[src/rtl/regfile_pkg.sv]
// Shared constants, state encoding and ID type for the register-file access controller.
package regfile_pkg;

   localparam int DATA_W  = 16;
   localparam int ADDR_W  = 3;
   localparam int DEPTH   = 2**ADDR_W;
   localparam int NUM_REQ = 4;
   localparam int RID_W   = $clog2(NUM_REQ);

   typedef logic [RID_W-1:0] rid_t;

   typedef enum logic {
      ST_INIT = 1'b0,
      ST_RUN  = 1'b1
   } state_t;

endpackage

[src/rtl/regfile_access_ctrl_rr_arbiter.sv]
// Round-robin arbiter: the first asserted request at or after ptr (ascending, wrapping) wins.
module rr_arbiter #(
   parameter  int N  = 4,
   localparam int IW = $clog2(N)
) (
   input  logic [N-1:0]  req,
   input  logic [IW-1:0] ptr,
   output logic [N-1:0]  grant_onehot,
   output logic [IW-1:0] grant_idx,
   output logic          any_grant
);

   // One extra bit holds ptr+offset before the explicit modulo-N wrap.
   logic [IW:0]   w_sum  [N];
   logic [IW-1:0] w_cand [N];

   genvar gi;
   generate
      for (gi = 0; gi < N; gi++) begin : g_cand
         assign w_sum[gi]  = {1'b0, ptr} + (IW+1)'(gi);
         assign w_cand[gi] = (w_sum[gi] >= (IW+1)'(N)) ? IW'(w_sum[gi] - (IW+1)'(N))
                                                         : IW'(w_sum[gi]);
      end
   endgenerate

   // Priority search over the rotated candidate order; the first valid candidate wins.
   always_comb begin
      grant_onehot = '0;
      grant_idx    = '0;
      any_grant    = 1'b0;
      for (int k = 0; k < N; k++) begin
         if (!any_grant && req[w_cand[k]]) begin
            any_grant               = 1'b1;
            grant_idx               = w_cand[k];
            grant_onehot[w_cand[k]] = 1'b1;
         end
      end
   end

endmodule

[src/rtl/regfile_access_ctrl.sv]
// Shares a single-port register file among NUM_REQ requesters with round-robin
// arbitration, an optional post-reset init walk and tagged read responses.
module regfile_access_ctrl #(
   parameter int                      NUM_REQ  = regfile_pkg::NUM_REQ,
   parameter int                      DATA_W   = regfile_pkg::DATA_W,
   parameter int                      ADDR_W   = regfile_pkg::ADDR_W,
   parameter bit                      INIT_EN  = 1'b1,
   parameter logic [DATA_W-1:0]       INIT_VAL = '0
) (
   input  logic                          CLK,
   input  logic                          RST,
   input  logic [NUM_REQ-1:0]            req_valid,
   input  logic [NUM_REQ-1:0]            req_we,
   input  logic [NUM_REQ*ADDR_W-1:0]     req_addr,
   input  logic [NUM_REQ*DATA_W-1:0]     req_wdata,
   output logic [NUM_REQ-1:0]            req_ready,
   output logic                          rsp_valid,
   output logic [$clog2(NUM_REQ)-1:0]    rsp_id,
   output logic [DATA_W-1:0]             rsp_rdata,
   output logic                          busy,
   output logic [DATA_W-1:0]             rf_WrData,
   output logic [ADDR_W-1:0]             rf_Address,
   output logic                          rf_WrEn,
   output logic                          rf_RdEn,
   input  logic [DATA_W-1:0]             rf_RdData
);

   import regfile_pkg::*;

   localparam int DEPTH = 2**ADDR_W;
   localparam int IW    = $clog2(NUM_REQ);

   state_t              r_state;
   state_t              w_state_next;
   logic [ADDR_W-1:0]   r_init_cnt;
   logic [IW-1:0]       r_rr_ptr;
   logic                r_rsp_valid;
   logic [IW-1:0]       r_rsp_id;

   logic [NUM_REQ-1:0]  w_arb_req;
   logic [NUM_REQ-1:0]  w_grant;
   logic [IW-1:0]       w_idx;
   logic                w_any;
   logic                w_run;
   logic                w_win_we;
   logic [ADDR_W-1:0]   w_win_addr;
   logic [DATA_W-1:0]   w_win_wdata;
   logic                w_rd_issue;

   logic [ADDR_W-1:0]   w_addr_arr  [NUM_REQ];
   logic [DATA_W-1:0]   w_wdata_arr [NUM_REQ];

   genvar gi;
   generate
      for (gi = 0; gi < NUM_REQ; gi++) begin : g_unpack
         assign w_addr_arr[gi]  = req_addr[gi*ADDR_W +: ADDR_W];
         assign w_wdata_arr[gi] = req_wdata[gi*DATA_W +: DATA_W];
      end
   endgenerate

   // Requests are only visible to the arbiter in RUN and outside reset.
   assign w_run     = (r_state == ST_RUN) && !RST;
   assign w_arb_req = req_valid & {NUM_REQ{w_run}};

   rr_arbiter #(.N(NUM_REQ)) u_arb (
      .req          (w_arb_req),
      .ptr          (r_rr_ptr),
      .grant_onehot (w_grant),
      .grant_idx    (w_idx),
      .any_grant    (w_any)
   );

   assign w_win_we    = req_we[w_idx];
   assign w_win_addr  = w_addr_arr[w_idx];
   assign w_win_wdata = w_wdata_arr[w_idx];
   assign w_rd_issue  = w_any && !w_win_we;

   // State register: reset restarts the init walk (or goes straight to RUN).
   always_ff @(posedge CLK or posedge RST) begin
      if (RST) r_state <= INIT_EN ? ST_INIT : ST_RUN;
      else     r_state <= w_state_next;
   end

   // Next state: leave INIT after the last entry has been written; RUN is terminal.
   always_comb begin
      w_state_next = r_state;
      if (r_state == ST_INIT && r_init_cnt == ADDR_W'(DEPTH-1))
         w_state_next = ST_RUN;
   end

   // Outputs: init walk drives the port in INIT, the arbitration winner drives it in RUN.
   always_comb begin
      req_ready  = '0;
      busy       = 1'b0;
      rf_WrEn    = 1'b0;
      rf_RdEn    = 1'b0;
      rf_Address = '0;
      rf_WrData  = '0;
      if (!RST) begin
         case (r_state)
            ST_INIT: begin
               busy       = 1'b1;
               rf_WrEn    = 1'b1;
               rf_Address = r_init_cnt;
               rf_WrData  = INIT_VAL;
            end
            default: begin
               if (w_any) begin
                  req_ready  = w_grant;
                  rf_WrEn    = w_win_we;
                  rf_RdEn    = !w_win_we;
                  rf_Address = w_win_addr;
                  rf_WrData  = w_win_wdata;
               end
            end
         endcase
      end
   end

   // Init counter advances once per INIT cycle and wraps to 0 on entry to RUN.
   always_ff @(posedge CLK or posedge RST) begin
      if (RST)                      r_init_cnt <= '0;
      else if (r_state == ST_INIT)  r_init_cnt <= r_init_cnt + ADDR_W'(1);
   end

   // Round-robin pointer moves to the requester after the winner, wrapping explicitly.
   always_ff @(posedge CLK or posedge RST) begin
      if (RST)
         r_rr_ptr <= '0;
      else if (w_any)
         r_rr_ptr <= (w_idx == IW'(NUM_REQ-1)) ? '0 : w_idx + IW'(1);
   end

   // Response tag: a read granted this cycle is answered next cycle with the winner's ID.
   always_ff @(posedge CLK or posedge RST) begin
      if (RST) begin
         r_rsp_valid <= 1'b0;
         r_rsp_id    <= '0;
      end else begin
         r_rsp_valid <= w_rd_issue;
         if (w_rd_issue) r_rsp_id <= w_idx;
      end
   end

   assign rsp_valid = r_rsp_valid;
   assign rsp_id    = r_rsp_id;
   assign rsp_rdata = r_rsp_valid ? rf_RdData : '0;

endmodule

[config.mk]
export PLATFORM = asap7
export DESIGN_NAME = regfile_access_ctrl
export DESIGN_NICKNAME = d
export VERILOG_FILES = /design/src/rtl/regfile_pkg.sv /design/src/rtl/regfile_access_ctrl_rr_arbiter.sv /design/src/rtl/regfile_access_ctrl.sv
export SDC_FILE = /design/constraint.sdc
export NUM_CORES = 1
export LEC_CHECK = 0
export BUFFER_PORTS_ARGS = -buffer_cell BUFx2_ASAP7_75t_R
export CORE_MARGIN = 0.5
export CORE_UTILIZATION = 39
export CORNER = BC
export CTS_CLUSTER_SIZE = 20
export DETAILED_ROUTE_END_ITERATION = 6
export GPL_TIMING_DRIVEN = 0
export PLACE_DENSITY = 0.8
export SETUP_SLACK_MARGIN = 2.0
export SYNTH_ARGS = -nofsm -noshare
export SYNTH_HDL_FRONTEND = slang
export SYNTH_SLANG_ARGS = --single-unit
[constraint.sdc]
# times in ps, capacitances in fF
create_clock -name CLK -period 260 [get_ports CLK]
set_clock_uncertainty 10 [all_clocks]
set_input_delay 26 -clock CLK [delete_from_list [all_inputs] [get_ports CLK]]
set_output_delay 26 -clock CLK [all_outputs]
set_load 1 [all_outputs]
==> results.py, run 1 <==
metrics = {
    "status": {
        "status": "finished, violations left",
        "violations": "setup timing",
    },
    "yosys": {
        "syn_area_per_cell_sq_um": 0.104,
        "ys_types": 31,
        "syn-cell-area_sq_um": 24.3,
        "ys_ff_latch": 9,
        "syn_inst": 233,
        "yosys_warnings": 1,
        "ys_seq_area_share_pct": 14.0,
    },
    "clocking": {
        "hold_buffers": 0,
        "cts_buffers": 3,
        "tritoncts": "done",
        "root_buffer": "BUFx2",
        "numClockSinks": 9,
        "clock_path_buffers": 2,
        "insertion_delay_ps": 29,
        "cts_max_level": 1,
        "cts.clk_slew.worst_paths_ps": 13,
    },
    "pwr": {
        "p_leak_nw": 28.4,
        "cellPowerDensity_mw_per_mm2": 11200,
        "ir_drop_mv": 2.57,
    },
    "min_path": {
        "min_path_type": "input pin to async pin",
    },
    "placement": {
        "port-buffer-count": 145,
        "dp_hpwl_microns": 591,
        "dp_cells": 444,
        "place_congestion": 0.555,
    },
    "worst_setup_path": {
        "regToRegSetupSlack_ps": -8,
        "worstRegToRegCells": 12,
        "path_class": "register to output pin",
        "arrival_ps": 270,
        "worst-path-max-fanout": 10,
        "critPathCaptureType": "output pin",
        "crit_path_start_kind": "register",
        "rr_startpoint": "r_state$_DFFE_PP0P_",
        "crit_required_ps": 224,
        "r2r-end": "rsp_id[0]$_DFFE_PP0P_",
    },
    "floorplanning": {
        "die_height_microns": 8.90,
        "core_sq_um": 61.3,
        "rows": 29,
        "io_pins": 147,
        "die_area_sq_um": 79.2,
        "die_x_microns": 8.90,
        "initial_core_util_pct": 39.7,
    },
    "drt": {
        "wire_per_inst_microns": 1.61,
        "ant_nets": 0,
        "wl_microns": 742,
        "drt-initial-drc-count": 51,
        "drc": 0,
        "drtPass1Iterations": 4,
        "viasPerCell": 6.05,
        "vias": 2795,
    },
    "job": {
        "cap_violations": 0,
    },
    "global_route": {
        "gr-usage-all-layers_pct": 10.8,
        "grt_first_pass_wirelength_microns": 1110,
        "grt_pass1_vias": 2728,
        "grt_overflow": 0,
        "grt_max_degree": 12,
    },
    "timing": {
        "fin_crit_ps": 306,
        "max_slew.worst_pin.slew_ps": 65.5,
        "setup_viol_count_final": 25,
        "layout_setup_ws_ps": -45.8,
        "finalSetupTns_ps": -977,
        "slew_headroom_pct": 79.5,
        "maxSlewViolCount": 0,
        "rsz0062_at_grt": "true",
        "hold_viol": 0,
        "max_freq_mhz": 3270,
        "fin_crit_sh_pct": 118,
    },
    "cells_and_area": {
        "final_util_pct": 64.9,
        "num_antenna_cells": 0,
        "n_fill_cell": 350,
        "multiInputGateArea_sq_um": 18.6,
        "drive_gt1_share_pct": 74.5,
        "fin_nets": 507,
        "syn2layout_area_growth_pct": 63.6,
        "seq_area_sq_um": 3.41,
        "stdcell_count": 462,
    },
}
==> critical path, cell delays in order (launching register included) <==
cell and delay [ps]:
DFFASRHQNx1 43, BUFx6f 17, NOR2x2 11, AND5x1 29, OR4x2 18, BUFx6f 14, NOR2x2 12, BUFx6f 19
AND2x2 15, OR3x1 19, OA211x2 25, BUFx2 14
==> cells in the mapped netlist, drive strengths merged <==
master	count	area share (%)
AOI21	2	0.96
OA21	6	2.5
OA211	17	8.1
OR4	2	0.90
INV	13	2.3
AO32	5	2.4
AOI211	2	1.4
AND5	2	0.96
BUF	19	7.4
OR5	1	0.48
AO21	20	7.2
AND2	84	30
XNOR2	2	1.3
AO221	1	0.60
NAND2	3	1.1
TIEHI	1	0.18
OR3	28	10
NOR3	1	0.66
DFFASRHQN	9	14
OR2	6	2.5
AND4	2	0.84
AO22	1	0.54
NOR2	3	1.6
OAI21	3	1.4
==> stage by stage <==
stage	total power [mW]	cell area [sq um]	setup slack (ps)	hold WS, ps
finish	0.445	39.8	-45.8	3.63
global route	0.460	39.8	-51.8	3.73
CTS	0.412	38.0	-46.3	3.69
detailed placement	0.360	36.9	-20.0	29.9
global placement	0.358	36.9	-18.5	29.8
floorplan	0.267	24.7	5.47	13.9
==> layer usage <==
metal / vias to the layer above / GRT usage (%) / wire [microns]
M1: 1133 / - / -
M2: 1357 / 21.1 / 240
M3: 245 / 21.9 / 342
M4: 60 / 6.20 / 120
M5: 0 / 3.54 / 39
M6: 0 / 0 / 0
M7: - / 0 / 0
==> area by class of cell <==
type | count | area share, %
buffer | 19 | 5.86
clock buffer | 4 | 0.732
inverter | 13 | 1.46
multi-input combinational | 191 | 46.8
sequential | 9 | 8.57
tap | 58 | 4.25
tie | 9 | 0.989
timing repair buffer | 159 | 31.4
==> report_power, final <==
group	internal [mW]	switching (mW)	total (mW)
clock network	0.0203	0.0190	0.0394
logic	0.213	0.136	0.350
registers	0.0521	0.00366	0.0557
total	0.286	0.159	0.445
==> worst max path at each step <==
stage	startpoint	endpoint	slack (ps)	cells past startpoint
after global placement	r_rr_ptr[0]$_DFFE_PP0P_	rf_WrData[14]	-18	10
after CTS	r_state$_DFFE_PP0P_	rf_WrData[0]	-46	10
after global routing	r_state$_DFFE_PP0P_	rf_WrData[3]	-52	11
final	r_state$_DFFE_PP0P_	rf_WrData[0]	-46	11
after floorplan	r_state$_DFFE_PP0P_	rf_WrData[0]	5	9
after detailed placement	r_state$_DFFE_PP0P_	rf_WrData[0]	-20	10
==> cells by family after synthesis <==
family	share of synthesized area (%)
buffers and inverters	9.77
other	0.180
AOI/OAI and AO/OA	25.2
and+or+nand+nor	49.5
DFF	14.0
xor gates and xnor gates	1.32
==> timing repair <==
item                       4_1_cts  5_1_grt
setup endpoints to repair       24       24
gates resized for setup         10       37
gates cloned                     0        3
pin swaps                        8        6
setup buffers                    6        5
==> state kept, by name, summed over array words and instances (netlist names) <==
register and flops:
rsp_valid 1, r_init_cnt 3, r_rr_ptr 2, r_state 1, rsp_id 2
==> layout by cell type (no fill, tap or decap), drive strengths merged, types with 6 or more instances in the layout <==
master and instances:
OA21 6, AND2 84, DFFASRHQN 9, AO21 20
OR3 28, OR2 6, TIEHI 9, BUF 182
OA211 17, INV 13
Note: power is estimated with default switching activity, not from simulation.
==> run 2: changes to the inputs <==
--- a/config.mk
+++ b/config.mk
@@ -6,12 +6,12 @@
 export NUM_CORES = 1
 export LEC_CHECK = 0
 export BUFFER_PORTS_ARGS = -buffer_cell BUFx2_ASAP7_75t_R
+export CORE_ASPECT_RATIO = 0.7
 export CORE_MARGIN = 0.5
 export CORE_UTILIZATION = 39
 export CORNER = BC
 export CTS_CLUSTER_SIZE = 20
 export DETAILED_ROUTE_END_ITERATION = 6
-export GPL_TIMING_DRIVEN = 0
 export PLACE_DENSITY = 0.8
 export SETUP_SLACK_MARGIN = 2.0
 export SYNTH_ARGS = -nofsm -noshare
==> run 2 against run 1 <==
Effect of this change: the run still ends with setup timing unresolved; wire length grew 8.0%; first-iteration DRC count shrank 45%; non-clock buffer count grew 12; combinational power rose by 1%; global-route usage up 0.80 points; register-to-register slack improved by 9.9 ps; via count up 4.5%; fmax grew 1.3%; critical endpoint is now rf_WrData[1].
==> results.py, run 2 (synthesis results as in run 1) <==
metrics = {
    "worst_setup_path": {
        "crit_required_ps": 224,
        "regToRegSetupSlack_ps": 2,
        "max_stage_delay_ps": 50,
        "path_class": "register to output pin",
        "worstRegToRegCells": 10,
        "path_cells": "BUFx3, OR2x2, AO221x2, BUFx3, NOR2x2, BUFx6f, AND2x2, AO21x1, OA211x2, BUFx2",
        "worst-path-max-fanout": 8,
        "crit_slowest_cell": "DFFASRHQNx1",
        "crit_path_start_kind": "register",
        "worst-path-stages": 10,
        "critPathBufInv": 4,
        "critPathCaptureType": "output pin",
        "critPathTopFamily": "buffers and inverters",
        "arrival_ps": 266,
        "r2r-end": "rsp_id[0]$_DFFE_PP0P_",
        "crit_top_cell": "BUFx3",
        "rr_startpoint": "r_state$_DFFE_PP0P_",
        "crit_path_end": "rf_WrData[1]",
        "cp-startpoint": "r_state$_DFFE_PP0P_",
    },
    "placement": {
        "dp_hpwl_microns": 608,
        "placed_area_sq_um": 37.7,
        "port-buffer-count": 146,
        "place_congestion": 0.597,
    },
    "pwr": {
        "p_int_uw": 289,
        "p_leak_nw": 28.9,
        "ir_drop_mv": 2.92,
        "pwr-share-seq_pct": 12.6,
        "pwr-share-clk_pct": 8.7,
        "combPwrFrac_pct": 78.7,
        "cellPowerDensity_mw_per_mm2": 11200,
        "swShare_pct": 35.9,
        "switching_power_uw": 162,
    },
    "drt": {
        "drtPass1Iterations": 4,
        "viasPerCell": 6.27,
        "vias": 2922,
        "wl_microns": 801,
        "drc": 0,
        "wl_m2_microns": 267,
        "wire_per_inst_microns": 1.72,
        "drt-initial-drc-count": 28,
        "dr_wl_m4_microns": 142,
        "route.m3.wl_microns": 330,
        "ant_nets": 0,
    },
    "cells_and_area": {
        "fin_area_sq_um": 40.3,
        "final_cell_mix": "141 x BUFx2, 80 x AND2x2, 41 x BUFx3, 28 x OR3x1, 20 x AO21x1",
        "num_antenna_cells": 0,
        "top_register": "r_init_cnt",
        "drive_gt1_share_pct": 75.4,
        "layout_commonest_cell": "BUFx2",
        "syn2layout_area_growth_pct": 65.5,
        "fin_nets": 521,
        "largest_reg_flops": 3,
    },
    "clocking": {
        "root_buffer": "BUFx2",
        "tritoncts": "done",
        "hold_buffers": 0,
        "cts.clk_slew.worst_paths_ps": 13,
        "cts_buffers": 3,
        "numClockSinks": 9,
        "clock_path_buffers": 2,
        "insertion_delay_ps": 29,
        "cts_max_level": 1,
    },
    "timing": {
        "hold_viol": 0,
        "slew_headroom_pct": 78.4,
        "setup_viol_count_final": 24,
        "maxSlewViolCount": 0,
        "max_slew.worst_pin.slew_ps": 69.0,
        "worst_hold_slack_ps": 5.37,
        "fin_crit_sh_pct": 116,
        "fin_crit_ps": 302,
        "rsz0062_at_grt": "true",
        "max_freq_mhz": 3310,
        "layout_setup_ws_ps": -41.9,
    },
    "global_route": {
        "grt_first_pass_wirelength_microns": 1210,
        "grt_max_degree": 24,
        "grt_use_m3_pct": 21.1,
        "busiest_layer": "M2",
        "grt_pass1_vias": 2885,
        "grt_overflow": 0,
        "globalRoutem2Util_pct": 24.8,
        "gr-usage-all-layers_pct": 11.6,
        "grtUsagem4_pct": 6.30,
    },
    "floorplanning": {
        "initial_core_util_pct": 40.0,
        "io_pins": 147,
        "rows": 24,
        "die_area_sq_um": 79.4,
        "core_sq_um": 60.9,
        "die_height_microns": 7.61,
        "die_x_microns": 10.4,
    },
    "job": {
        "cap_violations": 0,
    },
    "min_path": {
        "min_path_type": "input pin to async pin",
    },
    "status": {
        "status": "finished, violations left",
        "violations": "setup timing",
    },
}
-- run 2: cell count changes in the layout (fill, tap and decap cells not counted), sizes merged --
cell	change
BUF	+12
OR2	+2
-- run 2: worst min path at each step --
stage / startpoint / endpoint / slack [ps] / cells after the start
4_1_cts: RST / r_rr_ptr[1]$_DFFE_PP0P_ / 5 / 2
6_report: RST / rsp_id[0]$_DFFE_PP0P_ / 5 / 2
3_3_place_gp: rsp_id[1]$_DFFE_PP0P_ / rsp_id[1]$_DFFE_PP0P_ / 30 / 1
3_5_place_dp: rsp_id[1]$_DFFE_PP0P_ / rsp_id[1]$_DFFE_PP0P_ / 30 / 1
5_1_grt: RST / rsp_id[1]$_DFFE_PP0P_ / 7 / 2
2_1_floorplan: RST / r_init_cnt[0]$_DFFE_PP0N_ / 14 / 1
-- run 2: final cells by class --
class                   instances  area [sq um]
fillers                       337          20.6
multi-input cells             193          19.0
repair buffers                190          15.3
flip-flops and latches          9          3.41
well taps                      48          1.40
inverters                      13         0.569
tie cells                       9         0.394
clock buffers                   4         0.292
-- run 2: repair_timing --
item,in CTS,in global routing
pin swaps,5,7
cloned,2,3
setup endpoints to repair,24,25
endpoints found under the hold margin,0,0
setup buffers,6,6
resized for setup,11,16
-- run 2: through the flow --
stage	util [%]	worst slack, ps	cells	setup TNS [ps]	total power, mW
CTS	64.3	-38.9	457	-779	0.433
global placement	62.0	-6.89	445	-99.0	0.372
floorplan	-	5.47	241	0	0.267
finish	66.2	-41.9	466	-861	0.451
global route	66.2	-46.3	466	-1002	0.466
detailed placement	62.0	-10.9	445	-170	0.375
-- run 2: power groups by stage --
stage | combinational (mW) | sequential, mW | clock [mW]
2_1_floorplan | 0.211 | 0.0562 | 0
3_3_place_gp | 0.313 | 0.0590 | 0
3_5_place_dp | 0.315 | 0.0594 | 0
4_1_cts | 0.336 | 0.0569 | 0.0397
5_1_grt | 0.368 | 0.0572 | 0.0411
6_report | 0.355 | 0.0567 | 0.0393
-- run 2: per-layer routing --
layer	vias to the layer above	share of wire, %
M1	1163	-
M2	1379	33
M3	293	41
M4	83	18
M5	2	7.5
M6	2	0
M7	-	0
==> run 3: changes to the inputs <==
==> constraint.sdc (replaced) <==
# times in ps, capacitances in fF
create_clock -name CLK -period 260 [get_ports CLK]
set_clock_uncertainty 10 [all_clocks]
set_input_delay 39 -clock CLK [delete_from_list [all_inputs] [get_ports CLK]]
set_output_delay 39 -clock CLK [all_outputs]
set_load 1 [all_outputs]
==> run 3 against run 2 <==
Effect of this change: the flow still finishes with violations (setup timing); global-route usage rose by 0.089 points; sequential power rose by 5.1%; register-to-register slack got worse by 3 ps; fmax fell by 4.0%; combinational power rose by 5%; design area rose by 3.6%; power rose by 4.4%; non-clock buffer count rose by 1; largest cell class unchanged.
==> results.py, run 3 (synthesis results as in run 1) <==
metrics = {
    "cells_and_area": {
        "n_fill_cell": 341,
        "num_antenna_cells": 0,
        "stdcell_count": 468,
        "drive_gt1_share_pct": 75.7,
        "largest_reg_flops": 3,
        "layout_commonest_cell": "BUFx2",
        "fin_nets": 523,
        "final_cell_mix": "127 x BUFx2, 65 x AND2x2, 56 x BUFx3, 28 x OR3x1, 20 x AO21x1",
        "top_register": "r_init_cnt",
        "final_util_pct": 68.6,
        "syn2layout_area_growth_pct": 71.5,
    },
    "drt": {
        "wl_microns": 804,
        "drt-initial-drc-count": 31,
        "ant_nets": 0,
        "drtPass1Iterations": 4,
        "viasPerCell": 6.33,
        "drc": 0,
        "wire_per_inst_microns": 1.72,
        "vias": 2964,
    },
    "worst_setup_path": {
        "crit_slowest_cell": "DFFASRHQNx1",
        "worst-path-max-fanout": 8,
        "crit_required_ps": 211,
        "path_cells": "NOR2x2, AND5x1, OR4x2, OR2x6, AND2x2, OR3x1, OA211x2, BUFx3",
        "crit_path_start_kind": "register",
        "arrival_ps": 266,
        "critPathCaptureType": "output pin",
        "max_stage_delay_ps": 52,
        "path_class": "register to output pin",
        "regToRegSetupSlack_ps": -0.5,
    },
    "timing": {
        "layout_setup_ws_ps": -54.5,
        "fin_crit_ps": 314,
        "max_slew.worst_pin.slew_ps": 71.0,
        "setup_viol_count_final": 26,
        "fin_crit_sh_pct": 121,
        "worst_hold_slack_ps": 16.2,
        "rsz0062_at_grt": "true",
        "slew_headroom_pct": 77.8,
        "maxSlewViolCount": 0,
        "max_freq_mhz": 3180,
        "hold_viol": 0,
    },
    "floorplanning": {
        "die_area_sq_um": 79.4,
        "initial_core_util_pct": 40.0,
        "io_pins": 147,
        "die_height_microns": 7.61,
        "rows": 24,
        "core_sq_um": 60.9,
        "die_x_microns": 10.4,
    },
    "placement": {
        "place_congestion": 0.538,
        "dp_hpwl_microns": 595,
        "port-buffer-count": 146,
        "dp_cells": 445,
    },
    "global_route": {
        "grt_overflow": 0,
        "grt_pass1_vias": 2888,
        "grt_first_pass_wirelength_microns": 1220,
        "grt_max_degree": 24,
        "gr-usage-all-layers_pct": 11.7,
    },
    "clocking": {
        "numClockSinks": 9,
        "root_buffer": "BUFx2",
        "cts_max_level": 1,
        "clock_path_buffers": 2,
        "tritoncts": "done",
        "cts_buffers": 3,
        "insertion_delay_ps": 29,
        "cts.clk_slew.worst_paths_ps": 14,
    },
    "job": {
        "cap_violations": 0,
    },
    "pwr": {
        "p_leak_nw": 31.0,
        "power.total_uw": 471,
        "ir_drop_mv": 3.17,
        "cellPowerDensity_mw_per_mm2": 11300,
    },
    "status": {
        "violations": "setup timing",
        "status": "finished, violations left",
    },
    "min_path": {
        "min_path_type": "input pin to async pin",
    },
}
==> run 3: cell count changes in the layout (fill, tap and decap cells not counted), sizes merged <==
cell	delta
BUF	+1
OA21	+1
==> run 3: path summary, 6_finish.rpt <==
kind | start | to | cells past startpoint
max in group asynchronous | RST | r_init_cnt[1]$_DFFE_PP0N_ | 2
max reg2reg | r_state$_DFFE_PP0P_ | rsp_id[0]$_DFFE_PP0P_ | 10
max | r_state$_DFFE_PP0P_ | rf_WrData[12] | 8
min reg2reg | rsp_id[1]$_DFFE_PP0P_ | rsp_id[1]$_DFFE_PP0P_ | 1
min in group CLK | rsp_id[1]$_DFFE_PP0P_ | rsp_id[1]$_DFFE_PP0P_ | 1
min | RST | r_rr_ptr[0]$_DFFE_PP0P_ | 2
==> run 3: where the power goes <==
group / total (mW) / switching [mW] / internal [mW]
clock: 0.0391 / 0.0187 / 0.0203
sequential: 0.0596 / 0.00759 / 0.0521
combinational: 0.372 / 0.141 / 0.231
total: 0.471 / 0.167 / 0.304
==> run 3: worst max-delay path: cells and delay by family (launching register included) <==
family	cells	cell delay, ps
AO/OA/AOI/OAI	1	27
AND/OR/NAND/NOR	6	140
flip-flops	1	52
buffers and inverters	1	14
==> run 3: per-layer routing <==
metal	up-vias	share of wire, %	wire [microns]	track usage, %
M5	0	5.6	45	3.78
M7	-	0	0	0
M1	1169	-	-	-
M4	64	17	140	6.80
M6	0	0	0	0
M3	310	44	356	22.9
M2	1421	32	261	23.6
==> run 3: cell type report <==
| cell class | instances | area (sq um) | share of cell area [%] |
|---|---|---|---|
| flip-flops and latches | 9 | 3.41 | 8.17 |
| well taps | 48 | 1.40 | 3.35 |
| inverters | 13 | 0.598 | 1.43 |
| tie cells | 9 | 0.394 | 0.943 |
| clock buffers | 4 | 0.292 | 0.699 |
| repair buffers | 191 | 15.7 | 37.7 |
| multi-input cells | 194 | 19.9 | 47.7 |
==> run 3: repair_timing <==
item,4_1_cts,5_1_grt
resized for setup,38,23
gates cloned,4,3
hold buffers,0,0
setup endpoints to repair,25,27
setup buffers,6,8
pin swaps,4,8
==> run 3: through the flow <==
stage	setup TNS [ps]	cell area, sq um	setup slack [ps]
after detailed placement	-507	37.8	-26.8
after floorplan	-51.6	24.7	-3.37
after CTS	-1120	40.3	-53.4
after global routing	-1346	41.7	-62.3
final	-1144	41.7	-54.5
after global placement	-440	37.8	-23.8
